File: config.mk
export PLATFORM = asap7
export DESIGN_NAME = itch_decoder_arbiter
export DESIGN_NICKNAME = d
export VERILOG_FILES = /design/src/rtl/itch_arb_pkg.sv /design/src/rtl/itch_arb_fifo.sv /design/src/rtl/itch_decoder_arbiter.sv
export SDC_FILE = /design/constraint.sdc
export NUM_CORES = 2
export LEC_CHECK = 0
export ABC_CLOCK_PERIOD_IN_PS = 13980
export BUFFER_PORTS_ARGS = -buffer_cell BUFx4_ASAP7_75t_R
export CAP_MARGIN = 20
export CORE_MARGIN = 1
export CORE_UTILIZATION = 55
export CORNER = TC
export CTS_BUF_LIST = BUFx4_ASAP7_75t_R BUFx8_ASAP7_75t_R
export CTS_CLUSTER_DIAMETER = 8
export DETAILED_ROUTE_END_ITERATION = 10
export GPL_TIMING_DRIVEN = 0
export HOLD_SLACK_MARGIN = 8.0
export PLACE_DENSITY = 0.8
export SLEW_MARGIN = 20
export SYNTH_ARGS = -nofsm -noshare
export SYNTH_HDL_FRONTEND = slang
export SYNTH_SLANG_ARGS = --single-unit
File: constraint.sdc
# times in ps, capacitances in fF
create_clock -name clk -period 13980 [get_ports clk]
set_clock_uncertainty 15 [all_clocks]
set_input_delay 2796 -clock clk [delete_from_list [all_inputs] [get_ports clk]]
set_output_delay 2796 -clock clk [all_outputs]
set_load 1 [all_outputs]
File: src/rtl/itch_arb_pkg.sv
// itch_arb_pkg: shared constants, types and helpers for the ITCH decoder
// arbiter slice.
//   - CH_* : channel ids of the decoder bank feeding the arbiter.
//   - DEFAULT_PAYLOAD_W : default width of a decoder payload bus.
//   - DROP_CNT_W / TS_W : widths of the drop counter and ingress timestamp.
//   - arb_entry_t : one arbitrated message {ch_id, payload, ts} at default sizes.
//   - sat_add_drops : saturating add used by the drop counter.
package itch_arb_pkg;

  localparam int CH_ADD     = 0;
  localparam int CH_CANCEL  = 1;
  localparam int CH_DELETE  = 2;
  localparam int CH_REPLACE = 3;
  localparam int CH_EXEC    = 4;
  localparam int CH_TRADE   = 5;

  localparam int DEFAULT_PAYLOAD_W = 256;
  localparam int DROP_CNT_W        = 16;
  localparam int TS_W              = 32;
  // Channel tag wide enough for the largest supported bank (16 channels).
  localparam int ENTRY_CH_ID_W     = 4;

  typedef struct packed {
    logic [ENTRY_CH_ID_W-1:0]     ch_id;
    logic [DEFAULT_PAYLOAD_W-1:0] payload;
    logic [TS_W-1:0]              ts;
  } arb_entry_t;

  // At most 16 channels can drop in one cycle, so the increment fits 5 bits.
  function automatic logic [DROP_CNT_W-1:0] sat_add_drops(
    input logic [DROP_CNT_W-1:0] count,
    input logic [4:0]            inc
  );
    logic [DROP_CNT_W:0] sum;
    sum = {1'b0, count} + {{(DROP_CNT_W-4){1'b0}}, inc};
    return sum[DROP_CNT_W] ? {DROP_CNT_W{1'b1}} : sum[DROP_CNT_W-1:0];
  endfunction

endpackage

File: src/rtl/itch_arb_fifo.sv
// itch_arb_fifo: synchronous FIFO with a register-array store.
//   clk, rst      : clock, asynchronous active-high reset (empties the FIFO)
//   push/push_data: write request; accepted when not full, or when full and
//                   a pop happens in the same cycle
//   pop           : remove the head; ignored when empty
//   pop_data      : current head entry (meaningful only when !empty)
//   level         : occupancy 0..DEPTH
//   full, empty   : occupancy flags
// DEPTH must be a power of two so the pointers wrap naturally.
module itch_arb_fifo #(
  parameter int WIDTH = 8,
  parameter int DEPTH = 8
) (
  input  logic                     clk,
  input  logic                     rst,
  input  logic                     push,
  input  logic [WIDTH-1:0]         push_data,
  input  logic                     pop,
  output logic [WIDTH-1:0]         pop_data,
  output logic [$clog2(DEPTH):0]   level,
  output logic                     full,
  output logic                     empty
);

  localparam int AW = $clog2(DEPTH);
  localparam int LW = AW + 1;

  logic [WIDTH-1:0] mem [DEPTH];
  logic [AW-1:0]    wr_ptr;
  logic [AW-1:0]    rd_ptr;
  logic             do_push;
  logic             do_pop;

  assign full     = (level == LW'(DEPTH));
  assign empty    = (level == '0);
  assign do_pop   = pop && !empty;
  assign do_push  = push && (!full || do_pop);
  assign pop_data = mem[rd_ptr];

  always_ff @(posedge clk or posedge rst) begin
    if (rst) begin
      wr_ptr <= '0;
      rd_ptr <= '0;
      level  <= '0;
    end else begin
      if (do_push) wr_ptr <= wr_ptr + AW'(1);
      if (do_pop)  rd_ptr <= rd_ptr + AW'(1);
      case ({do_push, do_pop})
        2'b10:   level <= level + LW'(1);
        2'b01:   level <= level - LW'(1);
        default: level <= level;
      endcase
    end
  end

  // Storage needs no reset: contents are only observed while !empty.
  always_ff @(posedge clk) begin
    if (do_push) mem[wr_ptr] <= push_data;
  end

endmodule

File: src/rtl/itch_decoder_arbiter.sv
// itch_decoder_arbiter: merges per-type ITCH decoder outputs into one tagged,
// flow-controlled stream. Each channel has a one-entry hold register; a
// round-robin arbiter moves held messages into a shared FIFO.
//   clk, rst     : clock, asynchronous active-high reset
//   ch_valid     : per-channel one-cycle message pulse
//   ch_payload   : packed payloads, channel i at [i*PAYLOAD_W +: PAYLOAD_W]
//   out_valid/out_ready/out_ch_id/out_payload/out_ts : output stream
//   drop_count   : saturating count of messages lost to a full hold register
//   overflow     : sticky, set on the first drop
//   fifo_level   : FIFO occupancy
// Optional feature macro: ITCH_ARB_TIMESTAMP_EN adds a free-running 32-bit
// cycle counter captured at ingress and returned on out_ts; otherwise out_ts=0.
//
// Handshake: the head entry transfers on a rising edge where
// out_valid && out_ready; while out_valid && !out_ready every out_* field holds
// steady, and out_valid never drops without a transfer (except on reset).
module itch_decoder_arbiter
  import itch_arb_pkg::*;
#(
  parameter int NUM_CH     = 6,
  parameter int PAYLOAD_W  = DEFAULT_PAYLOAD_W,
  parameter int FIFO_DEPTH = 8,
  parameter int CH_ID_W    = $clog2(NUM_CH)
) (
  input  logic                          clk,
  input  logic                          rst,
  input  logic [NUM_CH-1:0]             ch_valid,
  input  logic [NUM_CH*PAYLOAD_W-1:0]   ch_payload,
  output logic                          out_valid,
  input  logic                          out_ready,
  output logic [CH_ID_W-1:0]            out_ch_id,
  output logic [PAYLOAD_W-1:0]          out_payload,
  output logic [31:0]                   out_ts,
  output logic [DROP_CNT_W-1:0]         drop_count,
  output logic                          overflow,
  output logic [$clog2(FIFO_DEPTH):0]   fifo_level
);

`ifdef ITCH_ARB_TIMESTAMP_EN
  localparam int ENTRY_W = CH_ID_W + PAYLOAD_W + TS_W;
`else
  localparam int ENTRY_W = CH_ID_W + PAYLOAD_W;
`endif

  logic [NUM_CH-1:0]    hold_full;
  logic [PAYLOAD_W-1:0] hold_payload [NUM_CH];
  logic [CH_ID_W-1:0]   rr_ptr;
  logic [CH_ID_W-1:0]   grant_idx;
  logic                 grant_found;
  logic                 grant_valid;
  logic [NUM_CH-1:0]    grant_vec;
  logic [NUM_CH-1:0]    capture;
  logic [NUM_CH-1:0]    drop;
  logic [4:0]           n_drops;
  logic                 fifo_full;
  logic                 fifo_empty;
  logic                 pop;
  logic [ENTRY_W-1:0]   push_data;
  logic [ENTRY_W-1:0]   head;

  assign out_valid = !fifo_empty;
  assign pop       = out_valid && out_ready;

  // Round-robin search starting at rr_ptr; first full hold register wins.
  always_comb begin
    int j;
    logic [CH_ID_W-1:0] idx;
    grant_found = 1'b0;
    grant_idx   = '0;
    for (int k = 0; k < NUM_CH; k++) begin
      j = int'(rr_ptr) + k;
      if (j >= NUM_CH) j = j - NUM_CH;
      idx = CH_ID_W'(j);
      if (!grant_found && hold_full[idx]) begin
        grant_found = 1'b1;
        grant_idx   = idx;
      end
    end
    // A full FIFO can still accept when its head leaves this cycle.
    grant_valid = grant_found && (!fifo_full || pop);
    grant_vec   = grant_valid ? (NUM_CH'(1) << grant_idx) : '0;
  end

  // A full hold register that is granted this cycle frees up in time to
  // take a new message on the same edge.
  always_comb begin
    n_drops = '0;
    for (int i = 0; i < NUM_CH; i++) begin
      capture[i] = ch_valid[i] && (!hold_full[i] || grant_vec[i]);
      drop[i]    = ch_valid[i] && hold_full[i] && !grant_vec[i];
      n_drops    = n_drops + 5'(drop[i]);
    end
  end

  always_ff @(posedge clk or posedge rst) begin
    if (rst) begin
      hold_full  <= '0;
      rr_ptr     <= '0;
      drop_count <= '0;
      overflow   <= 1'b0;
      for (int i = 0; i < NUM_CH; i++) hold_payload[i] <= '0;
    end else begin
      for (int i = 0; i < NUM_CH; i++) begin
        if (capture[i]) begin
          hold_full[i]    <= 1'b1;
          hold_payload[i] <= ch_payload[i*PAYLOAD_W +: PAYLOAD_W];
        end else if (grant_vec[i]) begin
          hold_full[i] <= 1'b0;
        end
      end
      if (grant_valid)
        rr_ptr <= (grant_idx == CH_ID_W'(NUM_CH-1)) ? '0 : grant_idx + CH_ID_W'(1);
      if (|drop) begin
        drop_count <= sat_add_drops(drop_count, n_drops);
        overflow   <= 1'b1;
      end
    end
  end

`ifdef ITCH_ARB_TIMESTAMP_EN
  logic [TS_W-1:0] ts_cnt;
  logic [TS_W-1:0] hold_ts [NUM_CH];

  always_ff @(posedge clk or posedge rst) begin
    if (rst) begin
      ts_cnt <= '0;
      for (int i = 0; i < NUM_CH; i++) hold_ts[i] <= '0;
    end else begin
      ts_cnt <= ts_cnt + TS_W'(1);
      for (int i = 0; i < NUM_CH; i++)
        if (capture[i]) hold_ts[i] <= ts_cnt;
    end
  end

  assign push_data = {grant_idx, hold_payload[grant_idx], hold_ts[grant_idx]};
  assign out_ts    = out_valid ? head[TS_W-1:0] : '0;
`else
  assign push_data = {grant_idx, hold_payload[grant_idx]};
  assign out_ts    = '0;
`endif

  // Outputs read zero whenever the FIFO is empty, including right after reset.
  assign out_ch_id   = out_valid ? head[ENTRY_W-1 -: CH_ID_W] : '0;
  assign out_payload = out_valid ? head[ENTRY_W-CH_ID_W-1 -: PAYLOAD_W] : '0;

  itch_arb_fifo #(
    .WIDTH (ENTRY_W),
    .DEPTH (FIFO_DEPTH)
  ) u_fifo (
    .clk       (clk),
    .rst       (rst),
    .push      (grant_valid),
    .push_data (push_data),
    .pop       (pop),
    .pop_data  (head),
    .level     (fifo_level),
    .full      (fifo_full),
    .empty     (fifo_empty)
  );

endmodule

==> impl_results.md <==
- Hold Path Stages: 1
- Crit path time final: 3430 ps
- Cells on worst reg2reg path: 24
- Avg Synthesized Cell Area: 0.1390 µm²
- Via density: 8.927
- Synthesized area: 2520 µm²
- Hold Path Sink: drop_count[7]
- Root Buffer: BUFx8
- Final net count: 23,570
- R2r endpoint: drop_count[5]
- H-tree levels: 5
- Diodes inserted: 0
- Max_slew headroom: 34.50%
- Final ANT Viol Nets: 0
- Top FF cell, synth: DFFHQNx1
- Hold Path Class: reg2reg
- Fillers: 23,300
- Critical Path AT: 3547 ps
- CP most frequent cell: FAx1
- Hold_buf cts: 0
- Status: complete, no violations
- Max clock buf depth: 4
- Worst-path fanout max: 9
- Clock buffer count from CTS: 422
- FF-to-FF Start: rr_ptr[2]
- RSZ-0062 raised after global routing: no
- Register area share after synthesis: 47.62%
- Total number of yosys warnings: 1
- Synth-to-layout area growth: 16.25%
- MaxCap Viol Count: 0
- Layout cell share with drive strength beyond 1: 39.41%
- Slew Viols, Final: 0
- WS Path Type: in2reg
- Grt ovf: 0
- Placeable Area: 4567 µm²
- Setup TNS: 0 ps
- TritonCTS clock tree: built
- Max frequency: 0.2915 GHz
- Top Family by Delay on Critical Path: simple AND/OR/NAND/NOR gates
- Worst-path clk slew: 15 ps
- Hold_sp: drop_count[7]
- Largest net degree at the start of global routing: 51
- Final worst path period share: 24.54%
- Post-synth top area share: 23.98%
- Top cell type by total area after synthesis: DFFHQNx1
- Die Area: 4857 µm²
- Gpl congestion: 0.7195
- Vias in the first global route: 168,100
- Top post-synthesis cells by count: NAND2x1 (2,609), DFFHQNx1 (2,072), AO21x1 (1,866)
- Worst-Margin Slew: 209.6 ps
- Critical-path top delay cell: FAx1
- Total track usage: 23.15%
- Vias: 206,300
- Ys async rst share: 43.14%
- Synthesized instance count: 18,130
- Skew-Pair Late Insertion Delay: 158 ps
- Number of I/O port buffers: 1,825
- CP peak stage delay: 95 ps
- Yosys cell types: 47
- Setup Fix Bufs, Post-CTS: 0
- Top Ports: 1,858
- First-pass GRT wire length: 128,600 µm
- Endpoints failing hold: 0
- DRT iter0 DRCs: 5,810
- Starting Density: 55.18%
- Ranking of synthesized cells by area: DFFHQNx1 (24%), DFFASRHQNx1 (24%), NAND2x1 (9.1%)
- Gates resized, CTS repair: 0
- Die Wd: 69.69 µm
- Launch point of the worst path: out_ready
- Cell Chain, Critical Path: BUFx4 > NOR2x1 > AOI22x1 > AND3x1 > AO21x1 > BUFx3 > FAx1 > FAx1 > INVx1 > FAx1 > OA21x2 > OA21x2 > OA22x2 > OR3x1 > OR3x1 > OR2x2 > BUFx2 > NOR3x1 > OR2x2 > AO21x1 > OA211x2
- Drt pass-1 iters: 6
- Final setup violation count: 0
- Req. time, crit path: 14,096 ps
- HPWL after DPL: 78,790 µm
- WP buf/inv: 4
- Total Wirelength: 98,160 µm
- Worst Setup Start Kind: input port
- CP Capture Type: flop
- Drt drc: 0
- DIE HEIGHT: 69.69 µm
- Most common cell in the netlist: NAND2x1
- Clock sink total: 3,644
- WL/cell: 4.247 µm
- Synthesis-stage register bit count: 3,644
- Reg2reg setup slack: 12,850 ps
- Rows: 250
## cell families (layout without fill, tap and decap cells)
group	after synthesis	after routing	share of synthesized area, %
simple gates	5989	5989	20.86
fa+ha+maj	7	7	0.05381
other cells	2	1604	0.003471
xor+xnor	12	12	0.07637
buf+inv	2753	5378	6.881
flops	3644	3644	47.62
compound gates	5726	5726	24.51
## state kept, by name, indices dropped and copies added, names as in the netlist
name	cells
u_fifo.mem	2072
hold_full	6
hold_payload	1536
u_fifo.wr_ptr	3
drop_count	16
u_fifo.level	4
overflow	1
rr_ptr	3
u_fifo.rd_ptr	3
## final cells by class
type | instances | area, µm² | area share (%)
tap | 752 | 21.93 | 0.7485
tie | 1604 | 70.16 | 2.395
buffer | 1658 | 125.5 | 4.284
inverter | 1095 | 47.95 | 1.637
timing repair buffer | 1862 | 201.5 | 6.879
clock inverter | 73 | 6.532 | 0.2230
sequential | 3644 | 1200 | 40.97
clock buffer | 690 | 109.4 | 3.735
multi-input combinational | 11730 | 1146 | 39.13
## worst max-delay path by stage
stage,to,slack (ps),depth (start not counted)
after floorplan,drop_count[0],6742,1
after global placement,hold_payload[583],5109,2
after detailed placement,drop_count[5],10413,21
after CTS,out_payload[2],10571,6
after global routing,drop_count[5],10545,21
final,drop_count[5],10550,21
## per-layer routing
| metal | share of wire, % | vias to the layer above | routed length (µm) | track usage (%) |
|---|---|---|---|---|
| M1 | - | 67610 | - | - |
| M2 | 26 | 111300 | 25780 | 47.12 |
| M3 | 42 | 23640 | 41120 | 41.04 |
| M4 | 24 | 3557 | 23780 | 17.77 |
| M5 | 7.3 | 221 | 7156 | 9.788 |
| M6 | 0.32 | 22 | 319 | 0.3380 |
| M7 | 0.0092 | - | 9 | 0 |
## layout by cell type, fill, tap and decap left out, types with 9 or more instances in the layout
cell type,instances
NAND2x1,2609
DFFHQNx1,2072
BUFx4,1980
AO21x1,1866
OA21x2,1636
DFFASRHQNx1,1572
TIEHIx1,1572
BUFx2,1453
AND2x2,1340
INVx1,1095
OA211x2,1045
NOR2x1,806
AOI21x1,676
AND3x1,584
OR3x1,544
BUFx8,535
OA222x2,453
BUFx3,176
OR4x1,65
INVx2,43
TIELOx1,32
BUFx24,29
BUFx6f,27
OR2x2,24
INVx3,12
XNOR2x2,10
AOI22x1,10
OAI21x1,9
## through the flow
stage	setup slack, ps	hold slack, ps	std cells	utilization [%]	instance area, µm²
after floorplan	6742	42.99	19740	-	2590
after global placement	5109	46.68	22310	61.27	2798
after detailed placement	10413	47.81	22350	61.60	2814
after CTS	10571	47.60	23110	64.14	2930
after global routing	10545	49.49	23110	64.14	2930
final	10550	48.18	23110	64.14	2930
Power is left out: the tool's default activity adds up to more than one toggle a clock period on the data nets, which glitch-free logic cannot reach.
